The PDK used here is IHP SG13G2 with a modified .lib file: the timing, capacitance and power values were changed, while the .lef, .gds and wire RC files are unchanged. All results below are for the modified .lib, and differ from what the original PDK gives.

## src/rtl/text_cmd_engine_pkg.sv

```systemverilog
// rtl/text_cmd_engine_pkg.sv - command codes, constants and FSM state type for text_cmd_engine
package text_cmd_engine_pkg;

    localparam logic [3:0] CMD_NOP        = 4'd0;
    localparam logic [3:0] CMD_CLEAR      = 4'd1;
    localparam logic [3:0] CMD_HEX        = 4'd2;
    localparam logic [3:0] CMD_NEWLINE    = 4'd3;
    localparam logic [3:0] CMD_SET_CURSOR = 4'd4;
    localparam logic [3:0] CMD_SET_COLOUR = 4'd5;

    localparam logic [7:0]  BLANK_CHAR   = 8'h20;
    localparam logic [11:0] RESET_COLOUR = 12'hFFF;

    localparam logic [12:0] HEX_DIGITS = 13'd16;

    typedef enum logic [1:0] {
        S_IDLE  = 2'd0,
        S_CLEAR = 2'd1,
        S_HEX   = 2'd2
    } state_t;

endpackage

```

## src/rtl/text_cmd_engine_hex_digit_ascii.sv

```systemverilog
// rtl/text_cmd_engine_hex_digit_ascii.sv - combinational nibble to upper-case ASCII hex digit
//   nibble : 4-bit value 0..15
//   ascii  : '0'..'9' (0x30-0x39) or 'A'..'F' (0x41-0x46)
module hex_digit_ascii (
    input  logic [3:0] nibble,
    output logic [7:0] ascii
);

    always_comb begin
        if (nibble < 4'd10) begin
            ascii = 8'h30 + {4'h0, nibble};
        end else begin
            ascii = 8'h37 + {4'h0, nibble};
        end
    end

endmodule

```

## src/rtl/text_cmd_engine.sv

```systemverilog
// rtl/text_cmd_engine.sv - text-mode command engine writing cells into a character framebuffer
//   clk, rst_n    : clock, asynchronous active-low reset
//   cmd, arg      : command code (1..5 valid) and 64-bit operand, captured when ready=1
//   ready         : high when a command can be accepted
//   write_enable  : one framebuffer cell write per cycle
//   write_addr    : cell address row*COLS+col
//   write_value   : {colour[11:0], 12'h0, ascii[7:0]}
module text_cmd_engine
    import text_cmd_engine_pkg::*;
#(
    parameter int COLS = 160,
    parameter int ROWS = 45
) (
    input  logic        clk,
    input  logic        rst_n,
    input  logic [3:0]  cmd,
    input  logic [63:0] arg,
    output logic        ready,
    output logic        write_enable,
    output logic [12:0] write_addr,
    output logic [31:0] write_value
);

    localparam logic [7:0]  COL_MAX     = 8'(COLS - 1);
    localparam logic [7:0]  ROW_MAX     = 8'(ROWS - 1);
    localparam logic [12:0] ROW_STRIDE  = 13'(COLS);
    localparam logic [12:0] TOTAL_CELLS = 13'(COLS * ROWS);

    state_t      state;
    logic [7:0]  col;
    logic [7:0]  row;
    logic [12:0] row_base;      // always row*COLS, maintained incrementally
    logic [11:0] colour;
    logic [12:0] count;
    logic [63:0] hex_shift;     // remaining HEX digits, next one in [63:60]

    logic [3:0]  nibble;
    logic [7:0]  ascii;
    logic [7:0]  wrap_row;
    logic [12:0] wrap_base;
    logic [7:0]  adv_col;
    logic [7:0]  adv_row;
    logic [12:0] adv_base;
    logic [7:0]  set_col;
    logic [7:0]  set_row;

    // The first digit is written on the accept edge, before hex_shift is loaded.
    assign nibble = (state == S_IDLE) ? arg[63:60] : hex_shift[63:60];

    hex_digit_ascii u_hex (
        .nibble (nibble),
        .ascii  (ascii)
    );

    // Row step with wrap to the top of the screen; shared by NEWLINE and cursor advance.
    always_comb begin
        wrap_row  = row + 8'd1;
        wrap_base = row_base + ROW_STRIDE;
        if (row == ROW_MAX) begin
            wrap_row  = 8'd0;
            wrap_base = 13'd0;
        end
    end

    always_comb begin
        adv_col  = col + 8'd1;
        adv_row  = row;
        adv_base = row_base;
        if (col == COL_MAX) begin
            adv_col  = 8'd0;
            adv_row  = wrap_row;
            adv_base = wrap_base;
        end
    end

    always_comb begin
        set_col = (arg[7:0]  > COL_MAX) ? COL_MAX : arg[7:0];
        set_row = (arg[15:8] > ROW_MAX) ? ROW_MAX : arg[15:8];
    end

    always_ff @(posedge clk or negedge rst_n) begin
        if (!rst_n) begin
            state        <= S_IDLE;
            ready        <= 1'b1;
            write_enable <= 1'b0;
            write_addr   <= 13'd0;
            write_value  <= 32'd0;
            col          <= 8'd0;
            row          <= 8'd0;
            row_base     <= 13'd0;
            colour       <= RESET_COLOUR;
            count        <= 13'd0;
            hex_shift    <= 64'd0;
        end else begin
            write_enable <= 1'b0;
            case (state)
                S_IDLE: begin
                    if (!ready) begin
                        // Single-cycle commands hold ready low for one cycle only.
                        ready <= 1'b1;
                    end else begin
                        case (cmd)
                            CMD_CLEAR: begin
                                state        <= S_CLEAR;
                                ready        <= 1'b0;
                                write_enable <= 1'b1;
                                write_addr   <= 13'd0;
                                write_value  <= {colour, 12'h000, BLANK_CHAR};
                                count        <= 13'd1;
                            end
                            CMD_HEX: begin
                                state        <= S_HEX;
                                ready        <= 1'b0;
                                write_enable <= 1'b1;
                                write_addr   <= row_base + 13'(col);
                                write_value  <= {colour, 12'h000, ascii};
                                col          <= adv_col;
                                row          <= adv_row;
                                row_base     <= adv_base;
                                hex_shift    <= arg << 4;
                                count        <= 13'd1;
                            end
                            CMD_NEWLINE: begin
                                ready    <= 1'b0;
                                col      <= 8'd0;
                                row      <= wrap_row;
                                row_base <= wrap_base;
                            end
                            CMD_SET_CURSOR: begin
                                ready    <= 1'b0;
                                col      <= set_col;
                                row      <= set_row;
                                // Constant multiply only on this one-off command; the
                                // per-write address path stays base plus column.
                                row_base <= 13'(int'(set_row) * COLS);
                            end
                            CMD_SET_COLOUR: begin
                                ready  <= 1'b0;
                                colour <= arg[11:0];
                            end
                            default: ;
                        endcase
                    end
                end
                S_CLEAR: begin
                    if (count == TOTAL_CELLS) begin
                        state    <= S_IDLE;
                        ready    <= 1'b1;
                        col      <= 8'd0;
                        row      <= 8'd0;
                        row_base <= 13'd0;
                    end else begin
                        write_enable <= 1'b1;
                        write_addr   <= count;
                        write_value  <= {colour, 12'h000, BLANK_CHAR};
                        count        <= count + 13'd1;
                    end
                end
                S_HEX: begin
                    if (count == HEX_DIGITS) begin
                        state <= S_IDLE;
                        ready <= 1'b1;
                    end else begin
                        write_enable <= 1'b1;
                        write_addr   <= row_base + 13'(col);
                        write_value  <= {colour, 12'h000, ascii};
                        col          <= adv_col;
                        row          <= adv_row;
                        row_base     <= adv_base;
                        hex_shift    <= hex_shift << 4;
                        count        <= count + 13'd1;
                    end
                end
                default: begin
                    state <= S_IDLE;
                    ready <= 1'b1;
                end
            endcase
        end
    end

endmodule

```

## config.mk

```make
export PLATFORM = ihp-sg13g2
export DESIGN_NAME = text_cmd_engine
export DESIGN_NICKNAME = d
export VERILOG_FILES = /design/src/rtl/text_cmd_engine_pkg.sv /design/src/rtl/text_cmd_engine_hex_digit_ascii.sv /design/src/rtl/text_cmd_engine.sv
export SDC_FILE = /design/constraint.sdc
export NUM_CORES = 1
export LEC_CHECK = 0
export ABC_AREA = 1
export BUFFER_PORTS_ARGS = -buffer_cell sg13g2_buf_4
export CORE_AREA = 24 24 210 213
export DETAILED_ROUTE_END_ITERATION = 10
export DIE_AREA = 0 0 234 237
export LIB_FILES = /design/modified/sg13g2_stdcell_typ_1p20V_25C.lib
export PLACE_DENSITY = 0.67
export SYNTH_ARGS = -nofsm -noshare
export SYNTH_HDL_FRONTEND = slang
export SYNTH_SLANG_ARGS = --single-unit
```

## constraint.sdc

```tcl
create_clock -name clk -period 2.05 [get_ports clk]
set_input_delay 0.205 -clock clk [delete_from_list [all_inputs] [get_ports clk]]
set_output_delay 0.205 -clock clk [all_outputs]
set_load 0.03 [all_outputs]
```

## ihp-sg13g2_excerpts/config.mk

```make
# From ihp-sg13g2/config.mk (excerpt)
# A value set with ?= is a default, which the design's own settings replace.
export DONT_USE_CELLS += \
sg13g2_lgcp_1 \
sg13g2_sighold \
sg13g2_slgcp_1 \
sg13g2_dfrbp_2
export MIN_ROUTING_LAYER    ?= Metal2
export MAX_ROUTING_LAYER    ?= Metal5
```

## ihp-sg13g2_excerpts/tech.lef

```lef
# From ihp-sg13g2/lef/sg13g2_tech.lef (excerpt)
LAYER Metal1
  TYPE ROUTING ;
  DIRECTION HORIZONTAL ;
  PITCH 0.42 ;
  WIDTH 0.16 ;
END Metal1
LAYER Metal2
  TYPE ROUTING ;
  DIRECTION VERTICAL ;
  PITCH 0.48 ;
  WIDTH 0.20 ;
END Metal2
LAYER Metal3
  TYPE ROUTING ;
  DIRECTION HORIZONTAL ;
  PITCH 0.42 ;
  WIDTH 0.20 ;
END Metal3
LAYER Metal4
  TYPE ROUTING ;
  DIRECTION VERTICAL ;
  PITCH 0.48 ;
  WIDTH 0.20 ;
END Metal4
LAYER Metal5
  TYPE ROUTING ;
  DIRECTION HORIZONTAL ;
  PITCH 0.42 ;
  WIDTH 0.20 ;
END Metal5
# From ihp-sg13g2/lef/sg13g2_stdcell.lef (excerpt)
SITE CoreSite
  CLASS CORE ;
  SIZE 0.48 BY 3.78 ;
END CoreSite
```

## ihp-sg13g2_excerpts/setRC.tcl

```tcl
# From ihp-sg13g2/setRC.tcl (excerpt)
# kohm/um and pF/um, for estimates until the routed wires are extracted.
set_layer_rc -layer Metal2 -resistance 2.53519E-03 -capacitance 1.69121E-04
set_layer_rc -layer Metal3 -resistance 1.54329E-03 -capacitance 1.82832E-04
set_layer_rc -layer Metal4 -resistance 6.31424E-04 -capacitance 1.66454E-04
set_layer_rc -layer Metal5 -resistance 6.84051E-04 -capacitance 8.57431E-05
set_wire_rc -signal -resistance 2.07259E-03 -capacitance 1.73072E-04
set_wire_rc -clock -resistance 2.48603E-03 -capacitance 1.44812E-04
```

## ihp-sg13g2_excerpts/modified/cells.lib

```liberty
/* modified .lib: these are not the original PDK's values */
/* An excerpt, not the whole library; the values are the modified ones that the flow read. Cells:
   for some kinds of gate, the type with the most instances after synthesis of the first run. It
   also covers part of the worst setup path after layout of the first run. Some of that path's arcs
   have their delay table, with only the index points near the path's slews and loads. Where several
   tables fit an arc's edges, the slowest sets its delay; tables that set no delay on this path are
   left out. The other tables are samples, cut to their first index points. Other cells, attributes
   and tables are omitted. */
/* /design/modified/sg13g2_stdcell_typ_1p20V_25C.lib (modified) */
library (sg13g2_stdcell_typ_1p20V_25C) {
  delay_model : table_lookup;
  capacitive_load_unit (1,pf);
  leakage_power_unit : "1pW";
  time_unit : "1ns";
  voltage_unit : "1V";
  nom_voltage : 1.2;
  power_lut_template (POWER_7x7ds1) {
    variable_1 : input_transition_time;
    variable_2 : total_output_net_capacitance;
  }
  lu_table_template (TIMING_DELAY_7x7ds1) {
    variable_1 : input_net_transition;
    variable_2 : total_output_net_capacitance;
  }
  power_lut_template (passive_POWER_7x1ds1) {
    variable_1 : input_transition_time;
  }
  cell (sg13g2_a21oi_1) {
    area : 9.072;
    cell_leakage_power : 143.096;
    pin (Y) {
      direction : "output";
      function : "!((A1*A2)+B1)";
      internal_power () {
        related_pin : "B1";
        rise_power (POWER_7x7ds1) {
          index_1 ("0.0186, 0.0966, 0.174");
          index_2 ("0.001, 0.0234, 0.039");
          values ( \
            "0.00275597, 0.00330585, 0.00325512", \
            "0.00268293, 0.00300001, 0.00305904", \
            "0.00287217, 0.00290594, 0.00297906" \
          );
        }
      }
    }
    pin (A1) {
      direction : "input";
      capacitance : 0.00262211;
    }
    pin (A2) {
      direction : "input";
      capacitance : 0.00265306;
    }
    pin (B1) {
      direction : "input";
      capacitance : 0.00250411;
    }
  }
  cell (sg13g2_a22oi_1) {
    area : 10.8486;
    pin (Y) {
      direction : "output";
      function : "!((A1*A2)+(B1*B2))";
      timing () {
        related_pin : "B2";
        timing_sense : negative_unate;
        timing_type : combinational;
        when : "(A1 * !A2)";
        cell_fall (TIMING_DELAY_7x7ds1) {
          index_1 ("0.0186, 0.0966, 0.174");
          index_2 ("0.001, 0.0234, 0.039");
          values ( \
            "0.0352948, 0.131078, 0.196388", \
            "0.0610473, 0.173827, 0.239843", \
            "0.0756624, 0.210658, 0.280854" \
          );
        }
      }
    }
    pin (A1) {
      direction : "input";
      capacitance : 0.00270014;
    }
    pin (A2) {
      direction : "input";
      capacitance : 0.00269325;
    }
    pin (B1) {
      direction : "input";
      capacitance : 0.00264295;
    }
    pin (B2) {
      direction : "input";
      capacitance : 0.00262339;
    }
  }
  cell (sg13g2_and2_1) {
    area : 9.072;
    cell_leakage_power : 249.074;
    pin (X) {
      direction : "output";
      function : "(A*B)";
      timing () {
        related_pin : "A";
        timing_sense : positive_unate;
        timing_type : combinational;
        cell_rise (TIMING_DELAY_7x7ds1) {
          index_1 ("0.0186, 0.0966, 0.174");
          index_2 ("0.001, 0.0234");
          values ( \
            "0.0550269, 0.112118", \
            "0.0817444, 0.139643", \
            "0.0992771, 0.157862" \
          );
        }
      }
    }
    pin (A) {
      direction : "input";
      capacitance : 0.00244086;
    }
    pin (B) {
      direction : "input";
      capacitance : 0.00243468;
    }
  }
  cell (sg13g2_buf_1) {
    area : 7.2576;
    cell_leakage_power : 201.88;
    pin (X) {
      direction : "output";
      function : "A";
      timing () {
        related_pin : "A";
        timing_sense : positive_unate;
        timing_type : combinational;
        cell_rise (TIMING_DELAY_7x7ds1) {
          index_1 ("0.0966, 0.174, 0.3294");
          index_2 ("0.0234, 0.039, 0.0648, 0.108");
          values ( \
            "0.114906, 0.148514, 0.203811, 0.296468", \
            "0.1315, 0.165044, 0.220435, 0.312968", \
            "0.156082, 0.189563, 0.244704, 0.337128" \
          );
        }
      }
    }
    pin (A) {
      direction : "input";
      capacitance : 0.00178808;
    }
  }
  cell (sg13g2_dfrbpq_1) {
    area : 48.9888;
    cell_leakage_power : 888.298;
    pin (Q) {
      direction : "output";
      function : "IQ";
      timing () {
        related_pin : "CLK";
        timing_sense : non_unate;
        timing_type : rising_edge;
        cell_fall (TIMING_DELAY_7x7ds1) {
          index_1 ("0.0186, 0.0966");
          index_2 ("0.001, 0.0234");
          values ( \
            "0.112628, 0.152656", \
            "0.140083, 0.180203" \
          );
        }
      }
    }
    pin (CLK) {
      direction : "input";
      capacitance : 0.00207726;
      internal_power () {
        rise_power (passive_POWER_7x1ds1) {
          index_1 ("0.0186, 0.0966, 0.174");
          values ( \
            "0.0113782, 0.0109803, 0.0110075" \
          );
        }
      }
    }
    pin (D) {
      direction : "input";
      capacitance : 0.00106471;
    }
    pin (RESET_B) {
      direction : "input";
      capacitance : 0.00381499;
    }
    ff (IQ,IQN) {
      clear : "RESET_B'";
      clocked_on : "CLK";
      next_state : "D";
    }
  }
  cell (sg13g2_inv_1) {
    area : 5.4432;
    cell_leakage_power : 70.5636;
    pin (Y) {
      direction : "output";
      function : "!(A)";
      timing () {
        related_pin : "A";
        timing_sense : negative_unate;
        timing_type : combinational;
        cell_rise (TIMING_DELAY_7x7ds1) {
          index_1 ("0.0186, 0.0966, 0.174");
          index_2 ("0.001, 0.0234, 0.039");
          values ( \
            "0.0199478, 0.08235, 0.124293", \
            "0.0386384, 0.123558, 0.167172", \
            "0.0479755, 0.156199, 0.2049" \
          );
        }
      }
    }
    pin (A) {
      direction : "input";
      capacitance : 0.00235131;
    }
  }
  cell (sg13g2_mux2_1) {
    area : 18.144;
    cell_leakage_power : 502.532;
    pin (X) {
      direction : "output";
      function : "(!S*A0)+(S*A1)";
      timing () {
        related_pin : "A0";
        timing_sense : positive_unate;
        timing_type : combinational;
        cell_rise (TIMING_DELAY_7x7ds1) {
          index_1 ("0.0186, 0.0966, 0.174");
          index_2 ("0.001, 0.0234, 0.039");
          values ( \
            "0.0521009, 0.0986729, 0.127947", \
            "0.0755211, 0.122313, 0.15165", \
            "0.0914583, 0.138839, 0.16827" \
          );
        }
      }
    }
    pin (A0) {
      direction : "input";
      capacitance : 0.00214102;
    }
    pin (A1) {
      direction : "input";
      capacitance : 0.00222115;
    }
    pin (S) {
      direction : "input";
      capacitance : 0.00388874;
    }
  }
  cell (sg13g2_nand2_1) {
    area : 7.2576;
    cell_leakage_power : 142.992;
    pin (Y) {
      direction : "output";
      function : "!(A*B)";
      timing () {
        related_pin : "B";
        timing_sense : negative_unate;
        timing_type : combinational;
        cell_fall (TIMING_DELAY_7x7ds1) {
          index_1 ("0.0186, 0.0966");
          index_2 ("0.001, 0.0234");
          values ( \
            "0.0417225, 0.152528", \
            "0.0710363, 0.196421" \
          );
        }
      }
    }
    pin (A) {
      direction : "input";
      capacitance : 0.00282821;
    }
    pin (B) {
      direction : "input";
      capacitance : 0.00291856;
    }
  }
  cell (sg13g2_nor2_1) {
    area : 7.2576;
    cell_leakage_power : 135.165;
    pin (Y) {
      direction : "output";
      function : "!(A+B)";
      timing () {
        related_pin : "B";
        timing_sense : negative_unate;
        timing_type : combinational;
        cell_rise (TIMING_DELAY_7x7ds1) {
          index_1 ("0.0966, 0.174, 0.3294");
          index_2 ("0.001, 0.0234");
          values ( \
            "0.0577351, 0.201156", \
            "0.0699675, 0.234085", \
            "0.0866612, 0.291917" \
          );
        }
      }
      internal_power () {
        related_pin : "B";
        rise_power (POWER_7x7ds1) {
          index_1 ("0.0186, 0.0966");
          index_2 ("0.001, 0.0234");
          values ( \
            "0.0021685, 0.0025741", \
            "0.00208752, 0.0023282" \
          );
        }
      }
    }
    pin (A) {
      direction : "input";
      capacitance : 0.00288865;
    }
    pin (B) {
      direction : "input";
      capacitance : 0.00277311;
    }
  }
  cell (sg13g2_o21ai_1) {
    area : 9.072;
    cell_leakage_power : 138.038;
    pin (Y) {
      direction : "output";
      function : "!((A1+A2)*B1)";
      timing () {
        related_pin : "B1";
        timing_sense : negative_unate;
        timing_type : combinational;
        when : "(!A1 * A2)";
        cell_rise (TIMING_DELAY_7x7ds1) {
          index_1 ("0.0186, 0.0966");
          index_2 ("0.001, 0.0234");
          values ( \
            "0.0314536, 0.124636", \
            "0.0599904, 0.176707" \
          );
        }
      }
    }
    pin (A1) {
      direction : "input";
      capacitance : 0.00380985;
    }
    pin (A2) {
      direction : "input";
      capacitance : 0.00377488;
    }
    pin (B1) {
      direction : "input";
      capacitance : 0.00362688;
    }
  }
  cell (sg13g2_or2_1) {
    area : 9.072;
    cell_leakage_power : 110.299;
    pin (X) {
      direction : "output";
      function : "(A+B)";
      timing () {
        related_pin : "A";
        timing_sense : positive_unate;
        timing_type : combinational;
        cell_rise (TIMING_DELAY_7x7ds1) {
          index_1 ("0.0186, 0.0966");
          index_2 ("0.001, 0.0234, 0.039");
          values ( \
            "0.0400204, 0.0868621, 0.1177", \
            "0.0664066, 0.11362, 0.144495" \
          );
        }
      }
    }
    pin (A) {
      direction : "input";
      capacitance : 0.00229594;
    }
    pin (B) {
      direction : "input";
      capacitance : 0.00213632;
    }
  }
  cell (sg13g2_tielo) {
    area : 7.2576;
    cell_leakage_power : 76.3594;
    pin (L_LO) {
      direction : "output";
      function : "0";
    }
  }
  cell (sg13g2_xnor2_1) {
    area : 14.5152;
    cell_leakage_power : 218.139;
    pin (Y) {
      direction : "output";
      function : "!(A^B)";
      timing () {
        related_pin : "A";
        timing_sense : non_unate;
        timing_type : combinational;
        cell_rise (TIMING_DELAY_7x7ds1) {
          index_1 ("0.0186, 0.0966, 0.174");
          index_2 ("0.001, 0.0234");
          values ( \
            "0.0407971, 0.139811", \
            "0.0614534, 0.163937", \
            "0.0742854, 0.184775" \
          );
        }
      }
    }
    pin (A) {
      direction : "input";
      capacitance : 0.00579044;
    }
    pin (B) {
      direction : "input";
      capacitance : 0.00524096;
    }
  }
}
```

(results with the modified .lib)
Yosys cells after proc, flatten, opt, wreduce, memory -nomap -nowiden

Cells that the tools add are included.

Flip-flop bits (word level): 167
Input port bits: 70

$add $sub $neg: 7
Multiplexer cells: 57
$mul: 1
Reductions and logical operators: 12
$lt $le $gt $ge: 3
Equal/unequal tests: 20

Operator list:

| operator                | count |
|---|---|
| $mux W64                | 3 |
| $mux W13                | 12 |
| $pmux W13 S3            | 4 |
| $pmux W64 S2            | 1 |
| $mux W32                | 3 |
| $pmux W32 S3            | 1 |
| $pmux W8 S3             | 4 |
| $mux W8                 | 11 |
| $pmux W32 S2            | 1 |
| $pmux W13 S2            | 1 |
| $add A8 B1 Y8 const B   | 2 |
| $reduce_and A5 Y1       | 3 |
| $add A6 B4 Y7 const A   | 2 |
| $add A13 B1 Y13 const B | 1 |
| $add A13 B8 Y13         | 1 |
| $add A13 B8 Y13 const B | 1 |
| $eq A13 B13 Y1 const B  | 1 |
| $eq A13 B5 Y1 const B   | 1 |
| $ne A2 B2 Y1 const B    | 6 |
| $eq A4 B2 Y1 const B    | 2 |
| $eq A4 B3 Y1 const B    | 2 |
| $eq A8 B6 Y1 const B    | 1 |
| $eq A8 B8 Y1 const B    | 1 |
| $gt A8 B6 Y1 const B    | 1 |
| other kinds (23)        | 34 |

Logic depth before layout (Yosys ltp)

Gate-level depths: netlist of the first run.

Depth in word-level cells: 7
Mapped depth: 16
Mapped depth without buffers: 16

By module

From an unflattened synthesis of the first run, not the netlist that was laid out.

Cell total of the unflattened synthesis: 994
Area, all modules: 14,971.5 um^2

Modules (own cells, without submodules):

| module          | seq. area each (um^2) | times used | area an instance (um^2) | cells an instance |
|---|---|---|---|---|
| text_cmd_engine | 7,397.3               | 1          | 14,824.6                | 977 |
| hex_digit_ascii | 0.0                   | 1          | 147.0                   | 17 |

Least setup slack after synthesis of the first run

Ideal clock, no wire load.

Path kind: in2reg
Start: input arg[8]
End: register row_base[11]
Slack: 0.713 ns
Stages on the path: 13
Required time: 1.964 ns
Data arrival time: 1.251 ns
Cell sequence: inv_2 > a21oi_1 > nor4_2 > nor2_1 > nor3_1 > nand2_1 > a21oi_1 > nand2_1 > nand2_1 > xor2_1 > nor2_1 > or2_1 > mux2_1

Word-level cells in the longest chain between the ends: 6

RTL lines:

| element                | RTL line               | source |
|---|---|---|
| start: declaration     | text_cmd_engine.sv:17  | `input logic [63:0] arg,` |
| $gt A8 B6 Y1           | text_cmd_engine.sv:78  | `set_row = (arg[15:8] > ROW_MAX) ? ROW_MAX : arg[15:8];` |
| $mux W8 *              | text_cmd_engine.sv:78  |  |
| $mul A8 B3 Y8 *        | text_cmd_engine.sv:135 | `row_base <= 13'(int'(set_row) * COLS);` |
| $pmux W13 S3 *         | text_cmd_engine.sv:102 | `case (cmd)` |
| $mux W13 *             | text_cmd_engine.sv:98  | `if (!ready) begin` |
| $pmux W13 S3 *         | text_cmd_engine.sv:96  | `case (state)` |
| end signal: assignment | text_cmd_engine.sv:119 | `row_base <= adv_base;` |
| end signal: assignment | text_cmd_engine.sv:127 | `row_base <= wrap_base;` |
| end signal: assignment | text_cmd_engine.sv:135 |  |
| end: declaration       | text_cmd_engine.sv:32  | `logic [12:0] row_base;` |

Every way passes the cells marked *; elsewhere a longest branch is shown, timed or not. The select of a mux whose other input is x is not followed.
A chain may end at the register's enable or synchronous reset.

Final worst setup path of the first run

Start: register count[7]
End: register row[6]

Word-level cells in the longest chain between the ends: 3

RTL lines:

| element                                                | RTL line                                       | source |
|---|---|---|
| start: declaration                                     | text_cmd_engine.sv:34                          | `logic [12:0] count;` |
| start signal: assignment                               | text_cmd_engine.sv:156                         | `count <= count + 13'd1;` |
| start signal: assignment                               | text_cmd_engine.sv:171                         | `count <= count + 13'd1;` |
| $eq A13 B5 Y1 / $eq A13 B13 Y1 (equally long branches) | text_cmd_engine.sv:160, text_cmd_engine.sv:146 |  |
| $ne A2 B2 Y1 (no source line)                          | -                                              |  |
| $reduce_and A5 Y1 (no source line) *                   | -                                              |  |
| end signal: assignment                                 | text_cmd_engine.sv:126                         | `row <= wrap_row;` |
| end signal: assignment                                 | text_cmd_engine.sv:132                         | `row <= set_row;` |
| end signal: assignment                                 | text_cmd_engine.sv:168                         | `row <= adv_row;` |
| end: declaration                                       | text_cmd_engine.sv:31                          | `logic [7:0] row;` |

Every way passes the cells marked *; elsewhere a longest branch is shown, timed or not.

The excerpt's cells in the synthesized netlist of the first run

Instances and area:

| cell type                     | count | total area (um^2) |
|---|---|---|
| a21oi_1                       | 174   | 1,578.5 |
| nor2_1                        | 157   | 1,139.4 |
| dfrbpq_1                      | 150   | 7,348.3 |
| inv_1                         | 88    | 479.0 |
| o21ai_1                       | 73    | 662.3 |
| buf_1                         | 62    | 450.0 |
| nand2_1                       | 58    | 420.9 |
| a22oi_1                       | 22    | 238.7 |
| xnor2_1                       | 12    | 174.2 |
| mux2_1                        | 6     | 108.9 |
| and2_1                        | 3     | 27.2 |
| or2_1                         | 2     | 18.1 |
| tielo                         | 1     | 7.3 |
| types not in the excerpt (22) | 184   | 1,992.2 |
| all cells                     | 992   | 14,645.0 |

Cell delays on the worst setup path of the routed design of the first run

With extracted wires. A load is pins plus wire; the timer also models wire resistance, so a delay can differ from the table's value at that load.

Path kind: reg2reg
Clock arrival at the launching flip-flop: 0.2466 ns

Arc by arc:

| cell type | arc      | edge in and out | wire delay to the input (ns) | input slew (ns) | fanout | load (pF) | arc delay (ns) |
|---|---|---|---|---|---|---|---|
| dfrbpq_1  | CLK -> Q | rise -> fall    | 0.0000                       | 0.0179          | 5      | 0.0200    | 0.1463 |
| nor4_1    | A -> Y   | fall -> rise    | 0.0001                       | 0.0504          | 1      | 0.0041    | 0.1612 |
| nand4_1   | A -> Y   | rise -> fall    | 0.0000                       | 0.1286          | 1      | 0.0093    | 0.1927 |
| inv_1     | A -> Y   | fall -> rise    | 0.0002                       | 0.1717          | 2      | 0.0069    | 0.0760 |
| nand3_1   | A -> Y   | rise -> fall    | 0.0000                       | 0.0592          | 3      | 0.0133    | 0.1608 |
| a22oi_1   | B2 -> Y  | fall -> rise    | 0.0002                       | 0.1604          | 1      | 0.0038    | 0.1124 |
| nand2_1   | B -> Y   | rise -> fall    | 0.0000                       | 0.0872          | 6      | 0.0226    | 0.1868 |
| nor2_1    | B -> Y   | fall -> rise    | 0.0003                       | 0.1921          | 2      | 0.0080    | 0.1251 |
| buf_1     | A -> X   | rise -> rise    | 0.0000                       | 0.1063          | 7      | 0.0399    | 0.1522 |
| o21ai_1   | B1 -> Y  | rise -> fall    | 0.0002                       | 0.1291          | 1      | 0.0050    | 0.0932 |
| o21ai_1   | B1 -> Y  | fall -> rise    | 0.0000                       | 0.0763          | 1      | 0.0037    | 0.0660 |
| a22oi_1   | B2 -> Y  | rise -> fall    | 0.0000                       | 0.0937          | 1      | 0.0058    | 0.0840 |

Data arrival time: 1.8045 ns
Required time: 2.2001 ns
Slack: 0.3956 ns

(results with the modified .lib)
==> flow_metrics.py, run 1 <==
metrics = {
    "clock_network": {
        "htreeDepth": 5,
        "ctsResizeCount": 0,
        "cts_buffers": 49,
        "cts_tree": "built",
        "cts.clk_slew.worst_paths_ns": 0.02,
        "cts.hold.buffers_added": 0,
        "clockBufferDepth": 3,
        "clkSinkCount": 150,
        "clock_latency_ns": 0.25,
        "root_buffer": "buf_8",
        "cts_setup_buffers": 0,
    },
    "floorplan": {
        "die_area_mm2": 0.0555,
        "dieHeight_um": 237,
        "die_width_um": 234,
        "rows": 49,
        "core_area_mm2": 0.0344,
        "taps": 0,
        "initial_core_util": 0.426,
        "ios": 117,
    },
    "detailed_routing": {
        "drt_wl_total_um": 30800,
        "wl_per_cell_um": 26.0,
        "ant_nets": 0,
        "viasPerCell": 5.90,
        "vias": 7005,
        "dr.first_iter.drc_count": 324,
        "drcViolationCount": 0,
        "firstDrtPassIters": 4,
    },
    "timing": {
        "rsz0062_at_grt": "no",
        "fmax_ghz": 0.604,
        "finalClockSkew_ns": 0.00388,
        "min_period_ns": 1.65,
        "worstMarginPinSlew_ns": 0.276,
        "min_period_over_period": 0.807,
        "finalSetupViolations": 0,
        "tns_ns": 0,
        "slew_headroom": 0.890,
        "drv_slew": 0,
        "drv_fanout": 1,
        "hold_viol_final": 0,
    },
    "cells_and_area": {
        "diodes": 0,
        "final_nets": 1249,
        "fill_cells": 1990,
        "syn_to_final_growth_pct": 22.3,
        "layout-drive-gt1-share": 0.169,
        "final_cells": 1187,
    },
    "setup_path": {
        "r2r_slack_ns": 0.40,
        "worstReg2RegEnd": "row[6]",
        "startpoint_type": "flip-flop",
        "endpoint_kind": "flip-flop",
        "crit_arrival_ns": 1.80,
        "crit_type": "flip-flop to flip-flop",
        "cp.required_ns": 2.20,
        "slowest_delay_ns": 0.19,
        "path_cells": "nor4_1 -> nand4_1 -> inv_1 -> nand3_1 -> a22oi_1 -> nand2_1 -> nor2_1 -> buf_1 -> o21ai_1 -> o21ai_1 -> a22oi_1",
        "timing.rr.start": "count[7]",
        "crit_slowest_cell": "nand4_1",
        "rr_worst_depth": 11,
        "crit_fanout": 7,
    },
    "power": {
        "peakVddDrop_v": 0.0237,
        "power.density_mw_per_mm2": 798,
        "p_leak_nw": 1590,
    },
    "place": {
        "gp_congestion": 0.527,
        "io_buffers": 103,
        "placed_cells": 1128,
        "hpwl_um": 24400,
    },
    "run_status": {
        "status": "complete, but fails checks",
        "violations": "fanout limit",
    },
    "grt": {
        "grt_max_degree": 17,
        "grt_pass1_vias": 7253,
        "grt-ovfl-total": 0,
        "grt_pass1_wl_um": 48000,
        "grt_use_total": 0.0748,
        "antenna_found_initial": 0,
    },
    "yosys": {
        "muxShareOfSynthArea": 0.00743,
        "syn_area_mm2": 0.0146,
        "synth_compound_area_frac": 0.178,
        "ys_top_cells_by_count": "a21oi_1 (174), nor2_1 (157), dfrbpq_1 (150), inv_1 (88), o21ai_1 (73)",
        "synthXorXnorAreaFrac": 0.0218,
        "synth_comb_area_leader": "simple AND/OR/NAND/NOR gates",
        "synth_ff_type": "dfrbpq_1",
        "synth_top_area_share": 0.502,
        "synth_cell_types": 35,
        "synth-seq-cells": 150,
        "synth_area_leaders": "dfrbpq_1 (50%), a21oi_1 (11%), nor2_1 (7.8%)",
        "ys_warn_count": 1,
        "synth_top_cell_by_area": "dfrbpq_1",
        "synth-simple-area-share": 0.214,
        "yosysMostFrequentCell": "a21oi_1",
        "avgSynthCellArea_um2": 14.8,
        "syn_inst": 992,
        "ys_seq_area_frac": 0.502,
    },
    "min_path": {
        "worstHoldStart": "arg[8]",
        "hold_depth": 2,
        "hp-class": "input port to flip-flop",
        "hold-path-endpoint": "colour[8]",
    },
    "flow_run": {
        "drv_cap": 0,
    },
}
-- logic make-up (layout without fill, tap and decap cells) --
family,count (synthesis),count (layout)
xor+xnor,22,22
mux,6,6
buf+inv,165,348
simple gates,369,369
flops,150,150
other cells,1,13
compound gates,279,279
-- through the flow --
stage | util | cell area [um^2] | setup WS [ns] | total power, mW | hold WS (ns)
5_1_grt | 0.520 | 17900 | 0.154 | 15.0 | 0.0826
3_3_place_gp | 0.474 | 16300 | 0.432 | 10.3 | 0.194
3_5_place_dp | 0.474 | 16300 | 0.430 | 10.4 | 0.198
6_report | 0.520 | 17900 | 0.396 | 14.3 | 0.101
4_1_cts | 0.520 | 17900 | 0.397 | 14.3 | 0.0882
2_1_floorplan | - | 14700 | 0.713 | 9.03 | 0.188
-- sequential cells by signal (all words and copies together) (netlist names) --
| name | count |
|---|---|
| ready | 1 |
| row_base | 13 |
| hex_shift | 60 |
| col | 8 |
| row | 8 |
| write_enable | 1 |
| colour | 12 |
| write_addr | 13 |
| write_value | 19 |
| count | 13 |
| state | 2 |
-- power breakdown --
part | switching [mW] | total [mW] | internal (mW)
logic | 2.31 | 4.08 | 1.77
clock network | 0.858 | 3.90 | 3.04
registers | 0.459 | 6.32 | 5.86
-- layer usage --
layer / GRT usage / wire [um]
Metal2: 0.183 / 16300
Metal3: 0.123 / 14100
Metal4: 0 / 401
Metal5: 0 / 0
-- layout make-up --
type                    instances  area [um^2]  share of cell area
flip-flops and latches        150         7350               0.410
multi-input cells             676         6180               0.345
repair buffers                196         2170               0.121
clock buffers                  59         1590              0.0891
inverters                      93          523              0.0292
tie cells                      13         94.3             0.00527
-- worst max-delay path by stage --
stage              from           end
6_report       count[7]        row[6]
5_1_grt        count[7]        row[6]
4_1_cts        count[7]        row[6]
3_5_place_dp   count[7]        row[6]
3_3_place_gp    arg[11]  row_base[11]
2_1_floorplan    arg[8]  row_base[11]
-- layout by cell type (no fill, tap or decap), types with 2 or more instances in the layout --
cell / Yosys / final
tielo: 1 / 13
nor4_2: 3 / 3
or2_1: 2 / 2
xor2_1: 10 / 10
buf_2: 8 / 11
a21oi_1: 174 / 174
buf_8: 1 / 33
nand4_1: 3 / 3
inv_1: 88 / 88
nor3_1: 28 / 28
nor2_1: 157 / 157
a21o_1: 8 / 8
nor3_2: 11 / 11
buf_16: 1 / 16
and2_1: 3 / 3
nor2_2: 12 / 12
mux2_1: 6 / 6
nor2b_1: 62 / 62
o21ai_1: 73 / 73
nand2_1: 58 / 58
buf_1: 62 / 92
dfrbpq_1: 150 / 150
a22oi_1: 22 / 22
nand3_1: 7 / 7
nand2b_1: 9 / 9
nor4_1: 5 / 5
inv_2: 3 / 3
xnor2_1: 12 / 12
buf_4: 0 / 103
inv_4: 2 / 2
nand3b_1: 2 / 2
nor2b_2: 2 / 2
nand2_2: 4 / 4
-- worst max-delay path: cells and delay by family (launching register included) --
family                 cells  cell delay [ns]
buffers and inverters      2             0.23
AND/OR/NAND/NOR            5             0.83
AO/OA/AOI/OAI              4             0.35
flip-flops                 1             0.15
No activity file was read; power rests on OpenSTA's default activity.
==> run 2: changes to the inputs <==
--- a/config.mk
+++ b/config.mk
@@ -5,13 +5,13 @@
 export SDC_FILE = /design/constraint.sdc
 export NUM_CORES = 1
 export LEC_CHECK = 0
-export ABC_AREA = 1
+export ABC_AREA = 0
 export BUFFER_PORTS_ARGS = -buffer_cell sg13g2_buf_4
-export CORE_AREA = 24 24 210 213
+export CORE_AREA = 24 24 217 220
 export DETAILED_ROUTE_END_ITERATION = 10
-export DIE_AREA = 0 0 234 237
+export DIE_AREA = 0 0 241 244
 export LIB_FILES = /design/modified/sg13g2_stdcell_typ_1p20V_25C.lib
-export PLACE_DENSITY = 0.67
+export PLACE_DENSITY = 0.69
 export SYNTH_ARGS = -nofsm -noshare
 export SYNTH_HDL_FRONTEND = slang
 export SYNTH_SLANG_ARGS = --single-unit
==> constraint.sdc (replaced) <==
create_clock -name clk -period 1.35 [get_ports clk]
set_input_delay 0.135 -clock clk [delete_from_list [all_inputs] [get_ports clk]]
set_output_delay 0.135 -clock clk [all_outputs]
set_load 0.03 [all_outputs]
(results with the modified .lib)
==> run 2 against run 1 <==
  * The flow still finishes with violations (fanout limit)
  * Routed wire length increased by 9.5%
  * Synthesized cell count decreased by 2.8%
  * Register-to-register slack got worse by 0.33 ns
  * Count of clock-buffer cells in the layout unchanged
  * Clock power increased by 52%
  * Critical endpoint is now count[12]
  * Largest cell class unchanged
==> flow_metrics.py, run 2 <==
metrics = {
    "cells_and_area": {
        "diodes": 0,
        "final_nets": 1240,
        "final_util": 0.516,
        "largest-register": "hex_shift",
        "layout-drive-gt1-share": 0.168,
        "largest_register_ffs": 60,
        "syn_to_final_growth_pct": 21.0,
        "stdcell_area_mm2": 0.0192,
        "final_cells": 1178,
        "top_regs": "hex_shift x60, write_value x19",
        "final_common_cell": "dfrbpq_1",
        "final_cell_mix": "dfrbpq_1 (150), buf_1 (137), o21ai_1 (114)",
    },
    "grt": {
        "grt_max_degree": 17,
        "use_metal3": 0.118,
        "grtUsagemetal4": 0.000525,
        "grt-ovfl-total": 0,
        "grt_pass1_wl_um": 51800,
        "grt_pass1_vias": 7686,
        "antenna_found_initial": 0,
        "grt_use_total": 0.0756,
        "busiest_layer": "Metal2",
        "grtUsagemetal2": 0.193,
    },
    "timing": {
        "layout_setup_ws_ns": 0.0678,
        "hold_ws_ns": 0.0254,
        "fmax_ghz": 0.780,
        "worstMarginPinSlew_ns": 0.280,
        "drv_fanout": 1,
        "finalSetupViolations": 0,
        "drv_slew": 0,
        "min_period_ns": 1.28,
        "min_period_over_period": 0.950,
        "slew_headroom": 0.888,
        "hold_viol_final": 0,
        "finalClockSkew_ns": 0.00602,
    },
    "yosys": {
        "ys_warn_count": 1,
        "syn_inst": 964,
        "avgSynthCellArea_um2": 16.4,
        "synth_top_cell_by_area": "dfrbpq_1",
        "synth-seq-cells": 150,
        "ys_top_cells_by_count": "dfrbpq_1 (150), o21ai_1 (114), mux2_1 (105), nor2_1 (68), buf_1 (67)",
        "synth_top_area_share": 0.464,
        "yosysMostFrequentCell": "dfrbpq_1",
        "syn_area_mm2": 0.0159,
        "synth_ff_type": "dfrbpq_1",
        "synth_cell_types": 35,
        "ys_seq_area_frac": 0.464,
        "synth_area_leaders": "dfrbpq_1 (46%), mux2_1 (12%), o21ai_1 (6.5%)",
    },
    "clock_network": {
        "cts_buffers": 49,
        "clockBufferDepth": 3,
        "cts_tree": "built",
        "cts.clk_slew.worst_paths_ns": 0.02,
        "root_buffer": "buf_8",
        "htreeDepth": 5,
        "clkSinkCount": 150,
        "clock_latency_ns": 0.25,
    },
    "place": {
        "io_buffers": 103,
        "gp_congestion": 0.511,
        "hpwl_um": 26500,
        "placed_cells": 1111,
        "preCtsSetupSlack_ns": 0.0129,
        "place_area_mm2": 0.0175,
    },
    "power": {
        "p_leak_nw": 1760,
        "peakVddDrop_v": 0.0208,
        "power.density_mw_per_mm2": 649,
    },
    "setup_path": {
        "startpoint_type": "flip-flop",
        "crit_arrival_ns": 1.44,
        "crit_type": "flip-flop to flip-flop",
        "cp.required_ns": 1.51,
        "crit_fanout": 7,
        "endpoint_kind": "flip-flop",
    },
    "floorplan": {
        "initial_core_util": 0.426,
        "dieHeight_um": 244,
        "core_area_mm2": 0.0372,
        "ios": 117,
        "rows": 51,
        "die_area_mm2": 0.0588,
        "die_width_um": 241,
        "taps": 0,
    },
    "flow_run": {
        "drv_cap": 0,
    },
    "detailed_routing": {
        "wl_metal4_um": 1200,
        "wl_per_cell_um": 28.7,
        "metal2_length_um": 18000,
        "drcViolationCount": 0,
        "drt_wl_total_um": 33800,
        "viasPerCell": 6.40,
        "firstDrtPassIters": 4,
        "dr.first_iter.drc_count": 389,
        "route.metal3.wl_um": 14600,
        "vias": 7544,
        "ant_nets": 0,
    },
    "min_path": {
        "hp-class": "input port to flip-flop",
    },
    "run_status": {
        "status": "complete, but fails checks",
        "violations": "fanout limit",
    },
}
[run 2: worst paths after layout]
kind	start	end	slack, ns	depth (start not counted)
worst max-delay path	count[2]	count[12]	0.07	7
worst min-delay path	arg[0]	colour[0]	0.03	2
worst max register to register	count[2]	count[12]	0.07	7
worst min register to register	hex_shift[45]	hex_shift[45]	0.21	1
max in group asynchronous	rst_n	colour[10]	0.87	4
min in group asynchronous	rst_n	hex_shift[57]	0.13	2
[run 2: worst max-delay path: stages, from the launching register on]
cell and delay, ns:
dfrbpq_1 0.13, buf_1 0.11, nand4_1 0.19, nor4_2 0.17, and3_1 0.19, nand3_1 0.15, a21o_1 0.15, a21o_1 0.11
[run 2: cell families after synthesis]
kind of cell | Yosys count | share of synthesized area
AOI/OAI and AO/OA | 234 | 0.145
xor gates and xnor gates | 20 | 0.0183
buffers and inverters | 151 | 0.0802
DFF | 150 | 0.464
muxes | 105 | 0.120
other | 1 | 0.000458
and+or+nand+nor | 303 | 0.172
[run 2: area by class of cell]
type,instances,area (um^2)
Clock buffer,59,1590
Inverter,31,171
Fill cell,2091,18000
Tie cell,13,94.3
Multi-Input combinational cell,662,7250
Sequential cell,150,7350
Timing Repair Buffer,263,2720
[run 2: power by group]
part,internal [mW],switching (mW)
Combinational,0.238,0.195
Clock,4.61,1.29
Sequential,6.10,0.00672
Total,10.9,1.50
[run 2: metal layers]
layer   vias up  part of all wire
Metal1     3869                 -
Metal3      235              0.43
Metal2     3438              0.53
Metal4        2             0.036
Metal5        -           0.00012
[run 2: stage by stage]
step	TNS (ns)	power, mW
3_3_place_gp	0	6.56
2_1_floorplan	0	6.33
4_1_cts	0	12.5
6_report	0	12.4
3_5_place_dp	0	6.57
5_1_grt	-0.0472	12.7
[run 2: repair_timing]
action | in CTS | in global routing
hold buffers | 1 | 0
endpoints found under the hold margin | 1 | 0
setup endpoints to repair | 0 | 61
setup buffers | 0 | 7
resized for setup | 0 | 16
